--- src/rtl/pipe_pkg.sv ---
// Shared pipeline constants and types used by the hazard controller and pipeline registers.
package pipe_pkg;

   localparam int REG_AW = 5;
   localparam int T_W    = 2;

   localparam logic [T_W-1:0] TUSE_NONE = 2'd3;
   localparam logic [31:0]    RESET_PC  = 32'h0000_3000;

   typedef logic [REG_AW-1:0] reg_addr_t;
   typedef logic [T_W-1:0]    tval_t;

   // A read of addr in D collides with an in-flight write that will not be ready in time.
   function automatic logic hazard_hit(input reg_addr_t addr, input tval_t tuse,
                                       input reg_addr_t wa,   input tval_t tnew);
      return (addr != 5'd0) && (addr == wa) && (tuse < tnew);
   endfunction

endpackage

--- src/rtl/hazard_ctrl_md_busy_counter.sv ---
// Busy tracker for the multi-cycle multiply/divide unit: loads on start, counts down to idle.
module md_busy_counter #(
   parameter int MULT_CYCLES = 5,
   parameter int DIV_CYCLES  = 10,
   parameter int CNT_W       = 4
) (
   input  logic clk,
   input  logic reset,
   input  logic i_start,
   input  logic i_div,
   output logic o_busy
);

   logic [CNT_W-1:0] r_cnt;

   // Load on an idle start, otherwise count down; a start while busy is dropped.
   always_ff @(posedge clk or negedge reset) begin
      if (!reset) begin
         r_cnt <= {CNT_W{1'b0}};
      end else if (i_start && (r_cnt == {CNT_W{1'b0}})) begin
         r_cnt <= i_div ? CNT_W'(DIV_CYCLES) : CNT_W'(MULT_CYCLES);
      end else if (r_cnt != {CNT_W{1'b0}}) begin
         r_cnt <= r_cnt - {{(CNT_W-1){1'b0}}, 1'b1};
      end else begin
         r_cnt <= r_cnt;
      end
   end

   assign o_busy = (r_cnt != {CNT_W{1'b0}});

endmodule

--- src/rtl/hazard_ctrl.sv ---
// Pipeline stall/bubble controller: Tuse/Tnew data hazards, mult/div busy interlock,
// and a saturating stall-cycle performance counter.
module hazard_ctrl
   import pipe_pkg::*;
#(
   parameter int MULT_CYCLES = 5,
   parameter int DIV_CYCLES  = 10,
   parameter int CNT_W       = 4,
   parameter int PERF_W      = 32
) (
   input  logic              clk,
   input  logic              reset,
   input  logic [REG_AW-1:0] d_rs,
   input  logic [REG_AW-1:0] d_rt,
   input  logic [T_W-1:0]    d_tuse_rs,
   input  logic [T_W-1:0]    d_tuse_rt,
   input  logic              d_md_use,
   input  logic [REG_AW-1:0] e_wa,
   input  logic [T_W-1:0]    e_tnew,
   input  logic [REG_AW-1:0] m_wa,
   input  logic [T_W-1:0]    m_tnew,
   input  logic              e_md_start,
   input  logic              e_md_div,
   output logic              fd_stall,
   output logic              pc_en,
   output logic              de_flush,
   output logic              md_busy,
   output logic [PERF_W-1:0] stall_cnt
);

   logic              w_md_busy;
   logic              w_stall_rs;
   logic              w_stall_rt;
   logic              w_md_stall;
   logic              w_stall;
   logic [PERF_W-1:0] r_stall_cnt;

   md_busy_counter #(
      .MULT_CYCLES (MULT_CYCLES),
      .DIV_CYCLES  (DIV_CYCLES),
      .CNT_W       (CNT_W)
   ) u_md_busy_counter (
      .clk     (clk),
      .reset   (reset),
      .i_start (e_md_start),
      .i_div   (e_md_div),
      .o_busy  (w_md_busy)
   );

   // Same-cycle stall decision; the start cycle is covered by e_md_start before busy rises.
   always_comb begin
      w_stall_rs = 1'b0;
      w_stall_rt = 1'b0;
      w_md_stall = 1'b0;
      w_stall_rs = hazard_hit(d_rs, d_tuse_rs, e_wa, e_tnew) |
                   hazard_hit(d_rs, d_tuse_rs, m_wa, m_tnew);
      w_stall_rt = hazard_hit(d_rt, d_tuse_rt, e_wa, e_tnew) |
                   hazard_hit(d_rt, d_tuse_rt, m_wa, m_tnew);
      w_md_stall = d_md_use & (w_md_busy | e_md_start);
   end

   assign w_stall = w_stall_rs | w_stall_rt | w_md_stall;

   // Count stalled cycles, holding at all-ones instead of wrapping.
   always_ff @(posedge clk or negedge reset) begin
      if (!reset) begin
         r_stall_cnt <= {PERF_W{1'b0}};
      end else if (w_stall && (r_stall_cnt != {PERF_W{1'b1}})) begin
         r_stall_cnt <= r_stall_cnt + {{(PERF_W-1){1'b0}}, 1'b1};
      end else begin
         r_stall_cnt <= r_stall_cnt;
      end
   end

   assign fd_stall  = w_stall;
   assign pc_en     = ~w_stall;
   assign de_flush  = w_stall;
   assign md_busy   = w_md_busy;
   assign stall_cnt = r_stall_cnt;

endmodule

--- config.mk ---
export PLATFORM = asap7
export DESIGN_NAME = hazard_ctrl
export DESIGN_NICKNAME = d
export VERILOG_FILES = /design/src/rtl/pipe_pkg.sv /design/src/rtl/hazard_ctrl_md_busy_counter.sv /design/src/rtl/hazard_ctrl.sv
export SDC_FILE = /design/constraint.sdc
export NUM_CORES = 1
export LEC_CHECK = 0
export ABC_AREA = 1
export BUFFER_PORTS_ARGS = -buffer_cell BUFx2_ASAP7_75t_R
export CELL_PAD_IN_SITES_DETAIL_PLACEMENT = 2
export CELL_PAD_IN_SITES_GLOBAL_PLACEMENT = 2
export CORE_MARGIN = 1
export CORE_UTILIZATION = 35
export CORNER = BC
export DETAILED_ROUTE_END_ITERATION = 6
export PLACE_DENSITY = 0.86
export SLEW_MARGIN = 30
export SYNTH_ARGS = -nofsm -noshare
export SYNTH_HDL_FRONTEND = slang
export SYNTH_SLANG_ARGS = --single-unit
--- constraint.sdc ---
# times in ps, capacitances in fF
create_clock -name clk -period 280 [get_ports clk]
set_input_delay 28 -clock clk [delete_from_list [all_inputs] [get_ports clk]]
set_output_delay 28 -clock clk [all_outputs]
set_load 0.5 [all_outputs]
==> metrics.md <==
| Metric | Value |
|---|---|
| Max stage delay cell, worst path | `DFFASRHQNx1` |
| Tcrit/Tclk final | `roughly 94%` |
| Delay-heaviest family, CP | `simple AND/OR/NAND/NOR gates` |
| Setup crit start kind | `flip-flop` |
| Highest Clock Rate | `3789 MHz` |
| IO buf count | `68` |
| Status | `finished clean` |
| CTS Buf Count | `5` |
| Finish-stage setup viols | `0` |
| Slew headroom | `60.35%` |
| Synthesized area | `47.49 µm²` |
| Final ANT Viol Nets | `0` |
| Final Core Density | `43.22%` |
| Reg area | `13.65 µm²` |
| Avg Inst Size Synth | `0.1246 µm²` |
| Sum of negative setup slack | `0 ps` |
| Pin count of the biggest net entering global routing | `37` |
| First-pass GRT wire length | `between 1500 and 2000 µm` |
| Endpoints failing hold | `0` |
| Crit path kind | `flip-flop to output pin` |
| Post-Route WL | `1052 µm` |
| Synth unique cells | `27` |
| Multi-input logic area | `30.22 µm²` |
| Clock Skews | `3.159 ps` |
| #FFs+latches synth | `36` |
| Max Slew Vio Count | `0` |
| Drt pass-1 iters | `3` |
| Ys Warns | `1` |
| Maximum vdd drop | `0.002912 V` |
| Fill cells | `881` |
| CTS root buffer | `BUFx4` |
| Area share of the largest cell type after synthesis | `between 20% and 30%` |
| Routed vias | `roughly 3400` |
| Number of remaining DRC errors | `0` |
| Reg clk slew, reported paths | `between 15 and 20 ps` |
| Crit path max fanout | `4` |
| H-Tree Depth | `2` |
| Static Leak | `30.91 nW` |
| Placement Rows | `42` |
| Worst slew pin tran | `approximately 130 ps` |
| Max Buffers Root-to-Sink | `2` |
| Critical path capture point type | `output pin` |
| WP data arrival | `about 240 ps` |
| WL/cell | `1.846 µm` |
| Post-CTS setup buffers | `0` |
| HP Class | `primary input to asynchronous set/reset pin` |
| Nets | `518` |
| Worst-Skew Late Latency | `roughly 43 ps` |
| CTS tree | `done` |
| PostCTS Resize Cnt | `0` |
| Top Ports | `69` |
| Starting Density | `36.07%` |
| Minimum clock period | `263.9 ps` |
| Hold Buf Count CTS | `0` |
| Leading post-synthesis cells by cell area | `DFFASRHQNx1, NAND2x1, XOR2x2, OAI21x1, NOR2x1` |
| CORE AREA | `around 130 µm²` |
| Die ar. | `186.3 µm²` |
| RSZ-0062 raised after global routing | `no` |
| Total grt overflow | `0` |
| Mapped Cells | `381` |
| Post-DP HPWL | `881.9 µm` |
| Die Ht | `~14 µm` |
| Max-cap violation count | `0` |
| CP Cell Sequence | `AND2x2 -> NAND2x1 -> NOR2x1 -> NAND2x1 -> AND2x2 -> NOR3x1 -> INVx1 -> BUFx2` |
| Vias in the first global route | `3628` |
| Crit path required time | `252 ps` |
| Cell accounting for the most synthesized area | `DFFASRHQNx1` |
| Layout cell share with drive strength beyond 1 | `28.60%` |
| Max stage delay on crit path | `49 ps` |
| Area grow syn2layout | `19.83%` |
| Pwr per Cell Area | `about 11000 mW/mm²` |
| Vias per inst | `between 5 and 6` |
| Sequential share of the synthesized area | `28.74%` |
| 1st-iter DRT viols | `38` |
| Worst path bufs/invs | `2` |
| # clock sinks | `36` |
| Diodes inserted | `0` |
| Total track usage | `7.365%` |
| Die W | `13.65 µm` |
| Routability cong. | `between 0.5 and 0.6` |
[worst paths after layout]
kind / from / endpoint / slack [ps] / cells past startpoint
max: u_md_busy_counter.r_cnt[0] / fd_stall / 16 / 8
min: reset / stall_cnt[19] / 5 / 1
max reg2reg: stall_cnt[3] / stall_cnt[20] / 34 / 8
min reg2reg: u_md_busy_counter.r_cnt[1] / u_md_busy_counter.r_cnt[1] / 39 / 1
max in group asynchronous: reset / stall_cnt[3] / 246 / 1
min in group clk: e_md_start / u_md_busy_counter.r_cnt[2] / 10 / 4
[cells in the mapped netlist (all sizes together)]
cell / n
AND2: 7
AND3: 8
AND4: 4
AND5: 1
AO21: 4
AOI21: 12
AOI211: 2
AOI22: 3
BUF: 10
DFFASRHQN: 36
INV: 60
NAND2: 99
NAND3: 9
NOR2: 43
NOR3: 5
OA21: 1
OAI21: 33
OR4: 3
TIEHI: 1
XNOR2: 12
XOR2: 28
[metal layers]
layer / part of all wire, % / vias up / track usage (%) / routed length (µm)
M1: - / 1339 / - / -
M4: 6.9 / 31 / 2.580 / 73
M7: 0 / - / 0 / 0
M5: 3.2 / 0 / 2.148 / 34
M2: 36 / 1898 / 14.08 / 376
M6: 0 / 0 / 0 / 0
M3: 54 / 105 / 16.71 / 567
[flip-flops by register name (all words and copies together) (netlist names)]
register                 flops
u_md_busy_counter.r_cnt      4
stall_cnt                   32
[final cells by class]
| cell class | instances | area share [%] |
|---|---|---|
| clock buffers | 7 | 1.512 |
| inverters | 60 | 4.766 |
| repair buffers | 72 | 9.429 |
| clock inverters | 1 | 0.1281 |
| well taps | 84 | 4.304 |
| multi-input cells | 274 | 53.11 |
| flip-flops and latches | 36 | 23.98 |
| tie cells | 36 | 2.767 |
[report_power, final]
part / internal [mW] / leakage [nW] / switching (mW)
combinational: 0.134 / 26.4 / 0.161
sequential: 0.171 / 3.73 / 0.0294
clock: 0.0766 / 0.734 / 0.0698
[through the flow]
| stage | hold WS [ps] | setup slack (ps) | area [µm²] | total power [mW] | cells |
|---|---|---|---|---|---|
| floorplan | 11.10 | 56.14 | 49.02 | 0.4324 | 416 |
| global placement | 37.78 | 37.65 | 55.97 | 0.4952 | 562 |
| detailed placement | 38.63 | 34.93 | 55.97 | 0.5017 | 562 |
| CTS | 7.612 | 13.08 | 56.91 | 0.6475 | 570 |
| global route | 6.958 | 3.266 | 56.91 | 0.6672 | 570 |
| finish | 4.836 | 16.09 | 56.91 | 0.6409 | 570 |
[kinds of logic (layout without fill, tap and decap cells)]
family                    count (synthesis)  count (layout)  share of synthesized area (%)
buffers and inverters                    70             140                          7.522
AOI/OAI and AO/OA                        55              55                          13.66
and+or+nand+nor                         179             179                          36.48
xor gates and xnor gates                 40              40                          13.51
other                                     1              36                        0.09211
DFF                                      36              36                          28.74
[placed cells by master, fill, tap and decap left out, types with 8 or more instances in the layout]
cell type / netlist / final
XOR2x2: 28 / 28
XNOR2x2: 12 / 12
AND3x1: 8 / 8
INVx1: 54 / 54
BUFx2: 5 / 68
NAND2x1: 99 / 99
NOR2x1: 41 / 41
AOI21x1: 12 / 12
DFFASRHQNx1: 36 / 36
TIEHIx1: 1 / 36
OAI21x1: 33 / 33
No activity file was read; power rests on OpenSTA's default activity.
